[src/rtl/input_debouncer.sv]
// ---------------------------------------------------------------------------
// input_debouncer
//
// Turns a raw asynchronous level (pushbutton, external strobe) into a clean,
// clk-synchronous level suitable for a downstream rising-edge pulse detector.
//
//   1. din is brought into the clk domain through a SYNC_STAGES-deep flop chain.
//   2. A two-state filter (STABLE / CHECK) only moves dout to the synchronised
//      value after it has disagreed with dout for DEBOUNCE_CYCLES consecutive
//      enabled samples.
//   3. A candidate transition that collapses before it is committed raises a
//      one-cycle glitch pulse.
//
// Parameters
//   SYNC_STAGES      synchroniser depth (>= 2)
//   DEBOUNCE_CYCLES  consecutive differing samples needed to commit (>= 1)
//   RESET_LEVEL      value of the synchroniser flops and dout while in reset
//
// Ports
//   clk     in   single clock, all logic on posedge
//   resetn  in   asynchronous active-low reset (release synchronous to clk)
//   en      in   1: filtering active; 0: filter frozen in STABLE, dout held
//   din     in   raw asynchronous level
//   dout    out  debounced, synchronised level (registered)
//   busy    out  1 while a candidate transition is being counted (CHECK)
//   glitch  out  registered one-cycle pulse when a candidate is aborted
//
// busy is a direct decode of the registered FSM state, so it doubles as the
// state observation point for checkers (busy == 1 <=> state == CHECK).
// ---------------------------------------------------------------------------
module input_debouncer #(
    parameter int   SYNC_STAGES     = 2,
    parameter int   DEBOUNCE_CYCLES = 16,
    parameter logic RESET_LEVEL     = 1'b0
) (
    input  logic clk,
    input  logic resetn,
    input  logic en,
    input  logic din,
    output logic dout,
    output logic busy,
    output logic glitch
);

    localparam int            CW       = $clog2(DEBOUNCE_CYCLES + 1);
    // Count value reached on the last differing sample before a commit.
    localparam logic [CW-1:0] CNT_LAST = CW'(DEBOUNCE_CYCLES - 1);

    typedef enum logic {
        STABLE = 1'b0,
        CHECK  = 1'b1
    } state_t;

    // -----------------------------------------------------------------------
    // Synchroniser: free-running, independent of en, so that a re-enable
    // sees an already-settled value of din.
    // -----------------------------------------------------------------------
    logic [SYNC_STAGES-1:0] sync_q;
    logic                   s;

    always_ff @(posedge clk or negedge resetn) begin
        if (!resetn) begin
            sync_q <= {SYNC_STAGES{RESET_LEVEL}};
        end else begin
            sync_q <= {sync_q[SYNC_STAGES-2:0], din};
        end
    end

    assign s = sync_q[SYNC_STAGES-1];

    // -----------------------------------------------------------------------
    // Filter FSM: state register
    // -----------------------------------------------------------------------
    state_t          state_q, state_d;
    logic [CW-1:0]   cnt_q,   cnt_d;
    logic            dout_q,  dout_d;
    logic            glitch_q, glitch_d;

    always_ff @(posedge clk or negedge resetn) begin
        if (!resetn) begin
            state_q  <= STABLE;
            cnt_q    <= '0;
            dout_q   <= RESET_LEVEL;
            glitch_q <= 1'b0;
        end else begin
            state_q  <= state_d;
            cnt_q    <= cnt_d;
            dout_q   <= dout_d;
            glitch_q <= glitch_d;
        end
    end

    // -----------------------------------------------------------------------
    // Filter FSM: next state / outputs
    // cnt holds the number of consecutive differing samples seen so far in
    // CHECK; it never exceeds DEBOUNCE_CYCLES-1 because the sample that
    // would make it DEBOUNCE_CYCLES commits dout instead.
    // -----------------------------------------------------------------------
    always_comb begin
        state_d  = state_q;
        cnt_d    = cnt_q;
        dout_d   = dout_q;
        glitch_d = 1'b0;

        if (!en) begin
            // Frozen: any candidate in progress is silently dropped, so a
            // later re-enable has to count the full window again.
            state_d = STABLE;
            cnt_d   = '0;
        end else begin
            case (state_q)
                STABLE: begin
                    cnt_d = '0;
                    if (s != dout_q) begin
                        if (DEBOUNCE_CYCLES == 1) begin
                            // A single differing sample already satisfies
                            // the window; commit without visiting CHECK.
                            dout_d = s;
                        end else begin
                            state_d = CHECK;
                            cnt_d   = CW'(1);
                        end
                    end
                end

                CHECK: begin
                    if (s == dout_q) begin
                        state_d  = STABLE;
                        cnt_d    = '0;
                        glitch_d = 1'b1;
                    end else if (cnt_q == CNT_LAST) begin
                        dout_d  = s;
                        state_d = STABLE;
                        cnt_d   = '0;
                    end else begin
                        cnt_d = cnt_q + CW'(1);
                    end
                end

                default: begin
                    state_d = STABLE;
                    cnt_d   = '0;
                end
            endcase
        end
    end

    assign dout   = dout_q;
    assign glitch = glitch_q;
    assign busy   = (state_q == CHECK);

endmodule

[config.mk]
export PLATFORM = ihp-sg13g2
export DESIGN_NAME = input_debouncer
export DESIGN_NICKNAME = d
export VERILOG_FILES = /design/src/rtl/input_debouncer.sv
export SDC_FILE = /design/constraint.sdc
export NUM_CORES = 1
export LEC_CHECK = 0
export BUFFER_PORTS_ARGS = -buffer_cell sg13g2_buf_2
export CAP_MARGIN = 20
export CORE_AREA = 20 20 83 86
export CTS_CLUSTER_SIZE = 7
export DETAILED_ROUTE_END_ITERATION = 10
export DIE_AREA = 0 0 103 106
export PLACE_DENSITY = 0.35
export SETUP_SLACK_MARGIN = 0.5
export SYNTH_ARGS = -nofsm -noshare
export SYNTH_HDL_FRONTEND = slang
export SYNTH_SLANG_ARGS = --single-unit
[constraint.sdc]
create_clock -name clk -period 1.82 [get_ports clk]
set_input_delay 0.091 -clock clk [delete_from_list [all_inputs] [get_ports clk]]
set_output_delay 0.091 -clock clk [all_outputs]
set_load 0.005 [all_outputs]
==> flow_summary.html, run 1 <==
<table>
<tr><th>Metric</th><th>Value</th></tr>
<tr><th colspan="2">STA</th></tr>
<tr><td>Tcrit/Tclk final</td><td>47.9%</td></tr>
<tr><td>Max_slew headroom</td><td>91.0%</td></tr>
<tr><td>Setup Skew</td><td>0.00245 ns</td></tr>
<tr><td>RSZ-0062 raised after global routing</td><td>no</td></tr>
<tr><td>Pins over their fanout limit</td><td>0</td></tr>
<tr><td>Min cycle time layout</td><td>0.871 ns</td></tr>
<tr><td>Final Max Slew Viols</td><td>0</td></tr>
<tr><td>Actual transition at the worst max-transition pin</td><td>0.227 ns</td></tr>
<tr><td>Final total negative setup slack</td><td>0 ns</td></tr>
<tr><td>Setup Viol. Count Final</td><td>0</td></tr>
<tr><td>Top achievable clock speed</td><td>1150 MHz</td></tr>
<tr><td>Minimum hold slack</td><td>0.0182 ns</td></tr>
<tr><td>Final hold violation count</td><td>0</td></tr>
<tr><th colspan="2">Critical path</th></tr>
<tr><td>Worst Setup Start Kind</td><td>flop</td></tr>
<tr><td>Worst reg2reg endpoint</td><td>dout$_DFFE_PN0P_</td></tr>
<tr><td>Number of cell instances on the worst register-to-register path</td><td>3</td></tr>
<tr><td>Origin of the critical flop-to-flop path</td><td>cnt_q[0]$_DFF_PN0_</td></tr>
<tr><td>Arr. time, crit path</td><td>0.92 ns</td></tr>
<tr><td>Critical Path Source</td><td>cnt_q[0]$_DFF_PN0_</td></tr>
<tr><td>Register-to-register path setup slack</td><td>0.95 ns</td></tr>
<tr><td>WS Path Type</td><td>flop to flop</td></tr>
<tr><td>Required time of the worst setup path</td><td>1.87 ns</td></tr>
<tr><td>Type of destination of the critical path</td><td>flop</td></tr>
<tr><td>Crit path max fanout</td><td>5</td></tr>
<tr><th colspan="2">Worst hold path</th></tr>
<tr><td>Cell count of the worst hold path</td><td>1</td></tr>
<tr><td>Hold Crit Start</td><td>din</td></tr>
<tr><td>Path class of the lowest-slack min-delay path</td><td>primary input to flop</td></tr>
<tr><td>Destination of the worst hold path</td><td>sync_q[0]$_DFF_PN0_</td></tr>
<tr><th colspan="2">Floorplan</th></tr>
<tr><td>Floorplan die height</td><td>106 microns</td></tr>
<tr><td>Total core area</td><td>3770 sq um</td></tr>
<tr><td>Number of tap instances</td><td>0</td></tr>
<tr><td>Standard-cell rows</td><td>16</td></tr>
<tr><td>I/O pin cnt</td><td>7</td></tr>
<tr><td>Die ar.</td><td>10900 sq um</td></tr>
<tr><td>Effective utilization at floorplan</td><td>18.7%</td></tr>
<tr><td>Die X</td><td>103 microns</td></tr>
<tr><th colspan="2">Power and ir drop</th></tr>
<tr><td>Maximum vdd ir drop</td><td>1.29 mV</td></tr>
<tr><td>Pleak</td><td>186 nW</td></tr>
<tr><td>Power per Cell Area</td><td>487 nW/um^2</td></tr>
<tr><th colspan="2">Yosys</th></tr>
<tr><td>Flop and latch count out of synthesis</td><td>10</td></tr>
<tr><td>Synth warnings</td><td>1</td></tr>
<tr><td>Number of library cell types mapped by synthesis</td><td>12</td></tr>
<tr><td>Post-synthesis cell count</td><td>32</td></tr>
<tr><td>Post-synth design cell area</td><td>708 sq um</td></tr>
<tr><td>Sequential fraction of the synthesis area</td><td>69.2%</td></tr>
<tr><td>Post-synthesis net count</td><td>36</td></tr>
<tr><td>Syn_area_per_cell</td><td>22.1 sq um</td></tr>
<tr><th colspan="2">Global route</th></tr>
<tr><td>All-layer global routing usage</td><td>1.50%</td></tr>
<tr><td>First-pass GRT wire length</td><td>1.66 mm</td></tr>
<tr><td>Vias in the first global route</td><td>281</td></tr>
<tr><td>Largest net degree at the start of global routing</td><td>9</td></tr>
<tr><td>Congestion Overflow GR</td><td>0</td></tr>
<tr><td>Antenna violations before repair</td><td>0</td></tr>
<tr><th colspan="2">CTS</th></tr>
<tr><td>Number of H-tree branching levels</td><td>1</td></tr>
<tr><td>Total clock buffers created by CTS</td><td>3</td></tr>
<tr><td>Clock-pin slew on the worst setup and hold paths</td><td>0.06 ns</td></tr>
<tr><td>Latest clock arrival within the worst-skew pair</td><td>0.16 ns</td></tr>
<tr><td>Setup Fix Bufs, Post-CTS</td><td>0</td></tr>
<tr><td>Root cell of the clock tree</td><td>buf_2</td></tr>
<tr><td># resized after CTS</td><td>0</td></tr>
<tr><td>Max Buffers Root-to-Sink</td><td>2</td></tr>
<tr><td>Number of clock sinks</td><td>10</td></tr>
<tr><td>Clock tree from TritonCTS</td><td>done</td></tr>
<tr><td>Post-CTS Hold Buffers</td><td>0</td></tr>
<tr><th colspan="2">Detailed routing</th></tr>
<tr><td>Routed length on Metal4</td><td>0 microns</td></tr>
<tr><td>Total detailed-routing wirelength</td><td>969 microns</td></tr>
<tr><td>Number of DRC markers in iteration 0</td><td>5</td></tr>
<tr><td>DR vias</td><td>248</td></tr>
<tr><td>DR top layer</td><td>Metal3</td></tr>
<tr><td>Wire length the detailed router placed on Metal2</td><td>382 microns</td></tr>
<tr><td>Length of routed Metal3 wiring</td><td>586 microns</td></tr>
<tr><td>Wirelength per Cell</td><td>23.1 microns</td></tr>
<tr><td>Count of TritonRoute iterations in the first routing pass</td><td>2</td></tr>
<tr><td>Remaining antenna violation count</td><td>0</td></tr>
<tr><td>Post-route DRC violation count</td><td>0</td></tr>
<tr><td>Routed via count divided by cell count</td><td>5.90</td></tr>
<tr><th colspan="2">Placed design</th></tr>
<tr><td>Final weighted congestion in routability-driven placement</td><td>0.496</td></tr>
<tr><td>Port Buffer Count</td><td>6</td></tr>
<tr><td>Post-detail-place hpwl</td><td>738 microns</td></tr>
<tr><th colspan="2">Finish</th></tr>
<tr><td>Number of nets in the final layout</td><td>48</td></tr>
<tr><td>Area growth syn-to-layout</td><td>12.6%</td></tr>
<tr><td>Ant. Diodes</td><td>0</td></tr>
<tr><td>Share of cells above drive strength 1</td><td>23.8%</td></tr>
<tr><th colspan="2">Job</th></tr>
<tr><td>Max-cap viol count</td><td>0</td></tr>
<tr><th colspan="2">Run status</th></tr>
<tr><td>Status</td><td>completed</td></tr>
</table>
-- logic make-up (layout without fill, tap and decap cells) --
kind of cell           Yosys count  count (layout)  share of synthesized area, %
AO/OA/AOI/OAI                    1               1                          1.28
multiplexers                     1               1                          2.56
buffers and inverters            1              11                         0.769
AND/OR/NAND/NOR                 15              15                          17.9
flip-flops                      10              10                          69.2
XOR/XNOR                         4               4                          8.21
-- placed cells by master, fill, tap and decap left out --
cell type   n
buf_1       1
mux2_1      1
nor2_1      6
nor3_1      1
inv_1       1
xnor2_1     1
xor2_1      3
buf_2       9
nor3_2      1
dfrbpq_1   10
a21oi_1     1
nand4_1     1
nand3_1     2
nand2_1     4
-- routing by layer --
metal   vias up  global-route usage (%)
Metal1      134                       -
Metal2      114                    2.44
Metal3        0                    3.39
Metal4        0                       0
Metal5        -                       0
-- Yosys cell counts --
cell	n	area, sq um
a21oi_1	1	9.07
dfrbpq_1	10	490
inv_1	1	5.44
mux2_1	1	18.1
nand2_1	4	29.0
nand3_1	2	18.1
nand4_1	1	10.9
nor2_1	6	43.5
nor3_1	1	9.07
nor3_2	1	16.3
xnor2_1	1	14.5
xor2_1	3	43.5
-- how the worst max path moves through the flow --
stage / end / cells past startpoint
after floorplan: dout$_DFFE_PN0P_ / 3
after global placement: dout$_DFFE_PN0P_ / 3
after detailed placement: dout$_DFFE_PN0P_ / 3
after CTS: dout$_DFFE_PN0P_ / 3
after global routing: dout$_DFFE_PN0P_ / 3
final: dout$_DFFE_PN0P_ / 3
-- report_power, final --
group	switching, mW	total, mW	internal [mW]
logic	0.00595	0.0103	0.00439
clock network	0.0431	0.0760	0.0328
registers	0.00257	0.302	0.299
total	0.0516	0.388	0.336
-- final cells by class --
| class | instances | area [sq um] |
|---|---|---|
| Multi-Input combinational cell | 21 | 212 |
| Inverter | 1 | 5.44 |
| Fill cell | 276 | 2980 |
| Clock buffer | 3 | 27.2 |
| Timing Repair Buffer | 7 | 61.7 |
| Sequential cell | 10 | 490 |
-- through the flow --
step	power, mW	worst slack [ns]	area [sq um]	util [%]	cells
finish	0.388	0.949	797	21.1	42
global route	0.399	0.856	797	21.1	42
floorplan	0.309	1.04	708	-	32
global placement	0.317	0.995	769	20.4	39
detailed placement	0.317	0.955	769	20.4	39
CTS	0.390	0.939	797	21.1	42
-- worst max-delay path: stages (launching register included) --
cell and delay, ns:
dfrbpq_1 0.24, nand4_1 0.22, nor3_2 0.13, mux2_1 0.17
-- state kept, by name, summed over array words and instances (netlist names) --
register and flops:
sync_q 2, busy 1, dout 1, glitch 1, cnt_q 5
Note: power is estimated with default switching activity, not from simulation.
==> run 2, diff against run 1 <==
--- a/config.mk
+++ b/config.mk
@@ -11,7 +11,7 @@
 export CTS_CLUSTER_SIZE = 7
 export DETAILED_ROUTE_END_ITERATION = 10
 export DIE_AREA = 0 0 103 106
-export PLACE_DENSITY = 0.35
+export PLACE_DENSITY = 0.37
 export SETUP_SLACK_MARGIN = 0.5
 export SYNTH_ARGS = -nofsm -noshare
 export SYNTH_HDL_FRONTEND = slang
==> constraint.sdc (replaced) <==
create_clock -name clk -period 0.8 [get_ports clk]
set_input_delay 0.04 -clock clk [delete_from_list [all_inputs] [get_ports clk]]
set_output_delay 0.04 -clock clk [all_outputs]
set_load 0.005 [all_outputs]
==> run 2 against run 1 <==
  * The flow now finishes with violations (negative hold slack)
  * Clock skew shrank 0.0022 ns
  * Cell count grew 24%
  * Wire length grew 17%
  * Fmax grew 15%
  * Critical endpoint unchanged
  * Highest routed layer unchanged
  * Sequential share of layout area shrank 6.7 points
  * First-iteration DRC count grew 100%
  * Combinational power grew to 3.4 times the previous value
  * Total power grew 130%
==> flow_summary.html, run 2 (synthesized netlist as in run 1, its figures left out) <==
<table>
<tr><th>Metric</th><th>Value</th></tr>
<tr><th colspan="2">CTS</th></tr>
<tr><td>Root cell of the clock tree</td><td>buf_2</td></tr>
<tr><td>Latest clock arrival within the worst-skew pair</td><td>0.16 ns (about the same)</td></tr>
<tr><td>Clock tree from TritonCTS</td><td>done</td></tr>
<tr><td>Number of clock sinks</td><td>10 (unchanged)</td></tr>
<tr><td>Max Buffers Root-to-Sink</td><td>2 (unchanged)</td></tr>
<tr><td>Total clock buffers created by CTS</td><td>3 (unchanged)</td></tr>
<tr><td>Number of H-tree branching levels</td><td>1 (unchanged)</td></tr>
<tr><td>Clock-pin slew on the worst setup and hold paths</td><td>0.06 ns (about the same)</td></tr>
<tr><th colspan="2">Critical path</th></tr>
<tr><td>Type of destination of the critical path</td><td>flop</td></tr>
<tr><td>Crit path max fanout</td><td>2 (-3)</td></tr>
<tr><td>Arr. time, crit path</td><td>0.80 ns (-0.12 ns)</td></tr>
<tr><td>Worst Setup Start Kind</td><td>flop</td></tr>
<tr><td>Critical Path Source</td><td>cnt_q[0]$_DFF_PN0_</td></tr>
<tr><td>Required time of the worst setup path</td><td>0.85 ns (-1.02 ns)</td></tr>
<tr><td>WS Path Type</td><td>flop to flop</td></tr>
<tr><td>Origin of the critical flop-to-flop path</td><td>cnt_q[0]$_DFF_PN0_</td></tr>
<tr><th colspan="2">Global route</th></tr>
<tr><td>Congestion Overflow GR</td><td>0 (unchanged)</td></tr>
<tr><td>Antenna violations before repair</td><td>0 (unchanged)</td></tr>
<tr><td>First-pass GRT wire length</td><td>1.79 mm (+8.2%)</td></tr>
<tr><td>Largest net degree at the start of global routing</td><td>9 (unchanged)</td></tr>
<tr><td>Vias in the first global route</td><td>309 (+10%)</td></tr>
<tr><td>All-layer global routing usage</td><td>1.63% (+0.13 points)</td></tr>
<tr><th colspan="2">Placed design</th></tr>
<tr><td>Post-detail-place hpwl</td><td>748 microns (+1.4%)</td></tr>
<tr><td>Port Buffer Count</td><td>6 (unchanged)</td></tr>
<tr><td>Final weighted congestion in routability-driven placement</td><td>0.493 (-0.66%)</td></tr>
<tr><th colspan="2">Detailed routing</th></tr>
<tr><td>DR vias</td><td>272 (+9.7%)</td></tr>
<tr><td>Total detailed-routing wirelength</td><td>1.13 mm (+17%)</td></tr>
<tr><td>Number of DRC markers in iteration 0</td><td>10 (+5)</td></tr>
<tr><td>Count of TritonRoute iterations in the first routing pass</td><td>2 (unchanged)</td></tr>
<tr><td>Wirelength per Cell</td><td>21.7 microns (-5.8%)</td></tr>
<tr><td>Routed via count divided by cell count</td><td>5.23 (-11%)</td></tr>
<tr><td>Remaining antenna violation count</td><td>0 (unchanged)</td></tr>
<tr><td>Post-route DRC violation count</td><td>0 (unchanged)</td></tr>
<tr><th colspan="2">Floorplan</th></tr>
<tr><td>Total core area</td><td>3770 sq um (unchanged)</td></tr>
<tr><td>Die X</td><td>103 microns (unchanged)</td></tr>
<tr><td>Effective utilization at floorplan</td><td>18.7% (unchanged)</td></tr>
<tr><td>Floorplan die height</td><td>106 microns (unchanged)</td></tr>
<tr><td>Standard-cell rows</td><td>16 (unchanged)</td></tr>
<tr><td>Number of tap instances</td><td>0 (unchanged)</td></tr>
<tr><td>I/O pin cnt</td><td>7 (unchanged)</td></tr>
<tr><td>Die ar.</td><td>10900 sq um (unchanged)</td></tr>
<tr><th colspan="2">Finish</th></tr>
<tr><td>Most frequent cells in the layout</td><td>14 x buf_2, 6 x dfrbpq_2, 6 x buf_1</td></tr>
<tr><td>Share of cells above drive strength 1</td><td>51.9% (+28 points)</td></tr>
<tr><td>Most common library cell in the layout ignoring fill and taps</td><td>buf_2</td></tr>
<tr><td>Number of nets in the final layout</td><td>58 (+21%)</td></tr>
<tr><td>Area growth syn-to-layout</td><td>29.2%</td></tr>
<tr><td>Ant. Diodes</td><td>0 (unchanged)</td></tr>
<tr><td>Largest reg by FF count</td><td>cnt_q</td></tr>
<tr><td>Largest registers</td><td>cnt_q: 5 flops, sync_q: 2 flops</td></tr>
<tr><td>Flip-flop count of the largest register, all copies and words added</td><td>5 (unchanged)</td></tr>
<tr><th colspan="2">STA</th></tr>
<tr><td>Minimum hold slack</td><td>-0.0360 ns (-0.0543 ns)</td></tr>
<tr><td>Setup Skew</td><td>0.000248 ns (-0.00221 ns)</td></tr>
<tr><td>Final hold violation count</td><td>1 (+1)</td></tr>
<tr><td>RSZ-0062 raised after global routing</td><td>yes</td></tr>
<tr><td>Max_slew headroom</td><td>94.5% (+3.5 points)</td></tr>
<tr><td>Setup Viol. Count Final</td><td>0 (unchanged)</td></tr>
<tr><td>Actual transition at the worst max-transition pin</td><td>0.138 ns (-0.0883 ns)</td></tr>
<tr><td>Min cycle time layout</td><td>0.757 ns (-0.115 ns)</td></tr>
<tr><td>Top achievable clock speed</td><td>1320 MHz (+15%)</td></tr>
<tr><td>Final Max Slew Viols</td><td>0 (unchanged)</td></tr>
<tr><td>Tcrit/Tclk final</td><td>94.6% (+47 points)</td></tr>
<tr><td>Pins over their fanout limit</td><td>0 (unchanged)</td></tr>
<tr><td>Final total negative setup slack</td><td>0 ns (unchanged)</td></tr>
<tr><th colspan="2">Power and ir drop</th></tr>
<tr><td>Pleak</td><td>182 nW (-2.6%)</td></tr>
<tr><td>Maximum vdd ir drop</td><td>4.82 mV (+270%)</td></tr>
<tr><td>Total chip power</td><td>895 uW (+130%)</td></tr>
<tr><td>Power per Cell Area</td><td>979 nW/um^2 (+100%)</td></tr>
<tr><th colspan="2">Job</th></tr>
<tr><td>Max-cap viol count</td><td>0 (unchanged)</td></tr>
<tr><th colspan="2">Run status</th></tr>
<tr><td>Failing checks</td><td>negative hold slack</td></tr>
<tr><td>Status</td><td>complete, but fails checks</td></tr>
<tr><th colspan="2">Worst hold path</th></tr>
<tr><td>Path class of the lowest-slack min-delay path</td><td>primary input to flop</td></tr>
<tr><td>Hold Crit Start</td><td>din</td></tr>
</table>
-- run 2: timing repair --
| item | CTS | global route |
|---|---|---|
| endpoints found under the hold margin | 1 | 1 |
| gates resized for setup | 8 | 4 |
| setup endpoints to repair | 11 | 11 |
| pin swaps | 2 | 2 |
| setup buffers | 5 | 1 |
-- run 2: power by group --
group	total [mW]	internal [mW]	switching [mW]
clock network	0.173	0.0745	0.0982
logic	0.0347	0.0153	0.0194
registers	0.688	0.684	0.00415
-- run 2: layout make-up --
type / count / area (sq um)
fillers: 264 / 2860
clock buffers: 3 / 27.2
repair buffers: 17 / 143
multi-input cells: 21 / 238
inverters: 1 / 5.44
flip-flops and latches: 10 / 501
-- run 2: critical path, cell delays in order (launching register included) --
cell	delay, ns
dfrbpq_2	0.20
nand4_1	0.16
nor3_2	0.13
mux2_1	0.17
-- run 2: path summary, 6_finish.rpt --
check | to | slack (ns) | depth (start not counted)
min in group asynchronous | busy$_DFF_PN0_ | 0.13 | 1
hold reg to reg | sync_q[1]$_DFF_PN0_ | 0.20 | 0
setup / recovery | dout$_DFFE_PN0P_ | 0.04 | 3
setup reg to reg | dout$_DFFE_PN0P_ | 0.04 | 3
hold / removal | sync_q[0]$_DFF_PN0_ | -0.04 | 1
max in group asynchronous | cnt_q[2]$_DFF_PN0_ | 0.52 | 2
-- run 2: through the flow --
stage,setup WS (ns),instance area (sq um),util (%),cells,hold WS (ns)
2_1_floorplan,0.0632,715,-,32,0.0722
3_3_place_gp,0.0515,807,21.4,43,0.132
3_5_place_dp,0.0443,807,21.4,43,0.131
4_1_cts,0.0492,898,23.8,51,-0.0422
5_1_grt,0.0107,914,24.2,52,-0.0522
6_report,0.0432,914,24.2,52,-0.0360
-- run 2: routing by layer --
metal	share of wire, %	track usage, %	vias to the layer above	wire length (microns)
Metal4	0	0	0	0
Metal3	54	3.52	0	610
Metal1	-	-	153	-
Metal5	0	0	-	0
Metal2	46	2.85	119	520
==> run 3, diff against run 2 <==
--- a/config.mk
+++ b/config.mk
@@ -5,13 +5,12 @@
 export SDC_FILE = /design/constraint.sdc
 export NUM_CORES = 1
 export LEC_CHECK = 0
-export BUFFER_PORTS_ARGS = -buffer_cell sg13g2_buf_2
 export CAP_MARGIN = 20
 export CORE_AREA = 20 20 83 86
 export CTS_CLUSTER_SIZE = 7
 export DETAILED_ROUTE_END_ITERATION = 10
 export DIE_AREA = 0 0 103 106
-export PLACE_DENSITY = 0.37
+export DONT_BUFFER_PORTS = 1
 export SETUP_SLACK_MARGIN = 0.5
 export SYNTH_ARGS = -nofsm -noshare
 export SYNTH_HDL_FRONTEND = slang
==> run 3 against run 2 <==
  * The flow still finishes with violations (negative hold slack)
  * Die area is the same
  * Cell count shrank 13%
  * Clock-buffer cell count grew 1
  * Sequential share of layout area grew 3.7 points
  * Fmax grew 3.9%
  * Clock skew grew 0.0035 ns
  * Setup slack gained 0.029 ns
  * First-iteration DRC count grew 30%
  * Combinational power shrank 42%
  * Sequential power is essentially flat
  * Register-to-register slack gained 0.03 ns
  * Via count shrank 14%
  * Largest cell class unchanged
  * Largest power group unchanged
==> flow_summary.html, run 3 (synthesized netlist as in run 1, its figures left out) <==
<table>
<tr><th>Metric</th><th>Value</th></tr>
<tr><th colspan="2">Run status</th></tr>
<tr><td>Status</td><td>complete, but fails checks</td></tr>
<tr><td>Failing checks</td><td>negative hold slack</td></tr>
<tr><th colspan="2">STA</th></tr>
<tr><td>RSZ-0062 raised after global routing</td><td>yes</td></tr>
<tr><td>Final total negative setup slack</td><td>0 ns (unchanged)</td></tr>
<tr><td>Minimum hold slack</td><td>-0.101 ns (-0.0653 ns)</td></tr>
<tr><td>Max_slew headroom</td><td>94.8% (+0.34 points)</td></tr>
<tr><td>Tcrit/Tclk final</td><td>91.0% (-3.6 points)</td></tr>
<tr><td>Top achievable clock speed</td><td>1370 MHz (+3.9%)</td></tr>
<tr><td>Min cycle time layout</td><td>0.728 ns (-0.0287 ns)</td></tr>
<tr><td>Actual transition at the worst max-transition pin</td><td>0.130 ns (-0.00845 ns)</td></tr>
<tr><td>Worst Slack Setup Final</td><td>0.0719 ns (+0.0287 ns)</td></tr>
<tr><td>Pins over their fanout limit</td><td>0 (unchanged)</td></tr>
<tr><td>Final hold violation count</td><td>14 (+13)</td></tr>
<tr><td>Setup Viol. Count Final</td><td>0 (unchanged)</td></tr>
<tr><td>Final Max Slew Viols</td><td>0 (unchanged)</td></tr>
<tr><td>Setup Skew</td><td>0.00371 ns (+0.00347 ns)</td></tr>
<tr><th colspan="2">Detailed routing</th></tr>
<tr><td>Wirelength per Cell</td><td>23.1 microns (+6.4%)</td></tr>
<tr><td>DR vias</td><td>235 (-14%)</td></tr>
<tr><td>Total detailed-routing wirelength</td><td>1.04 mm (-8.0%)</td></tr>
<tr><td>Number of DRC markers in iteration 0</td><td>13 (+3)</td></tr>
<tr><td>Remaining antenna violation count</td><td>0 (unchanged)</td></tr>
<tr><td>Post-route DRC violation count</td><td>0 (unchanged)</td></tr>
<tr><td>Count of TritonRoute iterations in the first routing pass</td><td>2 (unchanged)</td></tr>
<tr><td>Routed via count divided by cell count</td><td>5.22 (-0.16%)</td></tr>
<tr><th colspan="2">CTS</th></tr>
<tr><td>Root cell of the clock tree</td><td>buf_2</td></tr>
<tr><td>Number of clock sinks</td><td>10 (unchanged)</td></tr>
<tr><td>Latest clock arrival within the worst-skew pair</td><td>0.16 ns (about the same)</td></tr>
<tr><td>Total clock buffers created by CTS</td><td>3 (unchanged)</td></tr>
<tr><td>Clock tree from TritonCTS</td><td>done</td></tr>
<tr><td>Clock-pin slew on the worst setup and hold paths</td><td>0.06 ns (about the same)</td></tr>
<tr><td>Number of H-tree branching levels</td><td>1 (unchanged)</td></tr>
<tr><td>Max Buffers Root-to-Sink</td><td>2 (unchanged)</td></tr>
<tr><th colspan="2">Critical path</th></tr>
<tr><td>WS Path Type</td><td>flop to flop</td></tr>
<tr><td>Type of destination of the critical path</td><td>flop</td></tr>
<tr><td>Worst Setup Start Kind</td><td>flop</td></tr>
<tr><td>Arr. time, crit path</td><td>0.78 ns (-0.02 ns)</td></tr>
<tr><td>Required time of the worst setup path</td><td>0.85 ns (about the same)</td></tr>
<tr><td>Crit path max fanout</td><td>2 (unchanged)</td></tr>
<tr><th colspan="2">Finish</th></tr>
<tr><td>Share of cells above drive strength 1</td><td>37.8% (-14 points)</td></tr>
<tr><td>Most frequent cells in the layout</td><td>8 x buf_1, 5 x dfrbpq_2, 5 x dfrbpq_1</td></tr>
<tr><td>Largest reg by FF count</td><td>cnt_q</td></tr>
<tr><td>Number of filler cells placed in the layout</td><td>266 (+0.76%)</td></tr>
<tr><td>Number of nets in the final layout</td><td>50 (-14%)</td></tr>
<tr><td>Flip-flop count of the largest register, all copies and words added</td><td>5 (unchanged)</td></tr>
<tr><td>Most common library cell in the layout ignoring fill and taps</td><td>buf_1</td></tr>
<tr><td>Area growth syn-to-layout</td><td>20.5%</td></tr>
<tr><td>Ant. Diodes</td><td>0 (unchanged)</td></tr>
<tr><td>Largest registers</td><td>cnt_q: 5 flops, sync_q: 2 flops</td></tr>
<tr><th colspan="2">Power and ir drop</th></tr>
<tr><td>Pleak</td><td>185 nW (+1.9%)</td></tr>
<tr><td>Maximum vdd ir drop</td><td>3.27 mV (-32%)</td></tr>
<tr><td>Total chip power</td><td>897 uW (+0.23%)</td></tr>
<tr><td>Power per Cell Area</td><td>1050 nW/um^2 (+7.5%)</td></tr>
<tr><th colspan="2">Floorplan</th></tr>
<tr><td>Floorplan die height</td><td>106 microns (unchanged)</td></tr>
<tr><td>I/O pin cnt</td><td>7 (unchanged)</td></tr>
<tr><td>Die X</td><td>103 microns (unchanged)</td></tr>
<tr><td>Die ar.</td><td>10900 sq um (unchanged)</td></tr>
<tr><td>Number of tap instances</td><td>0 (unchanged)</td></tr>
<tr><td>Total core area</td><td>3770 sq um (unchanged)</td></tr>
<tr><td>Effective utilization at floorplan</td><td>18.7% (unchanged)</td></tr>
<tr><td>Standard-cell rows</td><td>16 (unchanged)</td></tr>
<tr><th colspan="2">Placed design</th></tr>
<tr><td>Post-detail-place hpwl</td><td>716 microns (-4.4%)</td></tr>
<tr><td>Final weighted congestion in routability-driven placement</td><td>0.475 (-3.7%)</td></tr>
<tr><td>Placement Setup Slack</td><td>0.0748 ns (+0.0305 ns)</td></tr>
<tr><td>Port Buffer Count</td><td>0 (-6)</td></tr>
<tr><th colspan="2">Global route</th></tr>
<tr><td>First-pass GRT wire length</td><td>1.62 mm (-9.6%)</td></tr>
<tr><td>All-layer global routing usage</td><td>1.53% (-0.096 points)</td></tr>
<tr><td>Congestion Overflow GR</td><td>0 (unchanged)</td></tr>
<tr><td>Largest net degree at the start of global routing</td><td>11 (+2)</td></tr>
<tr><td>Vias in the first global route</td><td>253 (-18%)</td></tr>
<tr><td>Antenna violations before repair</td><td>0 (unchanged)</td></tr>
<tr><th colspan="2">Worst hold path</th></tr>
<tr><td>Path class of the lowest-slack min-delay path</td><td>primary input to flop</td></tr>
<tr><th colspan="2">Job</th></tr>
<tr><td>Max-cap viol count</td><td>0 (unchanged)</td></tr>
</table>
## run 3: cell types whose count changed in the layout (fill, tap and decap cells not counted), moves of 2 or more
cell	previous run	this run
nor2_2	4	2
buf_1	6	8
buf_2	14	4
nor2_1	2	4
## run 3: per-stage QoR
stage	cell area, sq um	util (%)	cells
global placement	737	19.5	35
global route	853	22.6	45
CTS	846	22.4	45
finish	853	22.6	45
floorplan	715	-	32
detailed placement	737	19.5	35
## run 3: path summary, 6_finish.rpt
| path | start | slack (ns) | to | cells after the start |
|---|---|---|---|---|
| min in group asynchronous | resetn | -0.03 | sync_q[0]$_DFF_PN0_ | 0 |
| worst max-delay path | cnt_q[0]$_DFF_PN0_ | 0.07 | dout$_DFFE_PN0P_ | 3 |
| worst min register to register | sync_q[0]$_DFF_PN0_ | 0.20 | sync_q[1]$_DFF_PN0_ | 0 |
| worst min-delay path | din | -0.10 | sync_q[0]$_DFF_PN0_ | 0 |
| worst max register to register | cnt_q[0]$_DFF_PN0_ | 0.07 | dout$_DFFE_PN0P_ | 3 |
| max in group asynchronous | resetn | 0.81 | cnt_q[1]$_DFF_PN0_ | 0 |
## run 3: final cells by class
class / count / area, sq um / area share [%]
flip-flops and latches: 10 / 499 / 58.5
multi-input cells: 21 / 240 / 28.1
inverters: 1 / 5.44 / 0.638
clock buffers: 4 / 34.5 / 4.04
repair buffers: 9 / 74.4 / 8.72
## run 3: power breakdown
group          switching (mW)  internal (mW)
Combinational          0.0110        0.00908
Clock                   0.101         0.0884
Sequential            0.00393          0.684
Total                   0.116          0.781
## run 3: worst max-delay path: stages (launching register included)
cell	delay, ns
dfrbpq_2	0.20
nand4_1	0.15
nor3_2	0.10
mux2_1	0.17
## run 3: routing by layer
layer	routed length [microns]	vias to the layer above	GRT usage (%)
Metal2	493	96	3.26
Metal3	547	0	2.90
Metal5	0	-	0
Metal1	-	139	-
Metal4	0	0	0
## run 3: timing repair
action,4_1_cts,5_1_grt
endpoints found under the setup margin,11,11
endpoints found under the hold margin,14,14
setup buffers,6,0
pin swaps,2,0
resized for setup,6,2
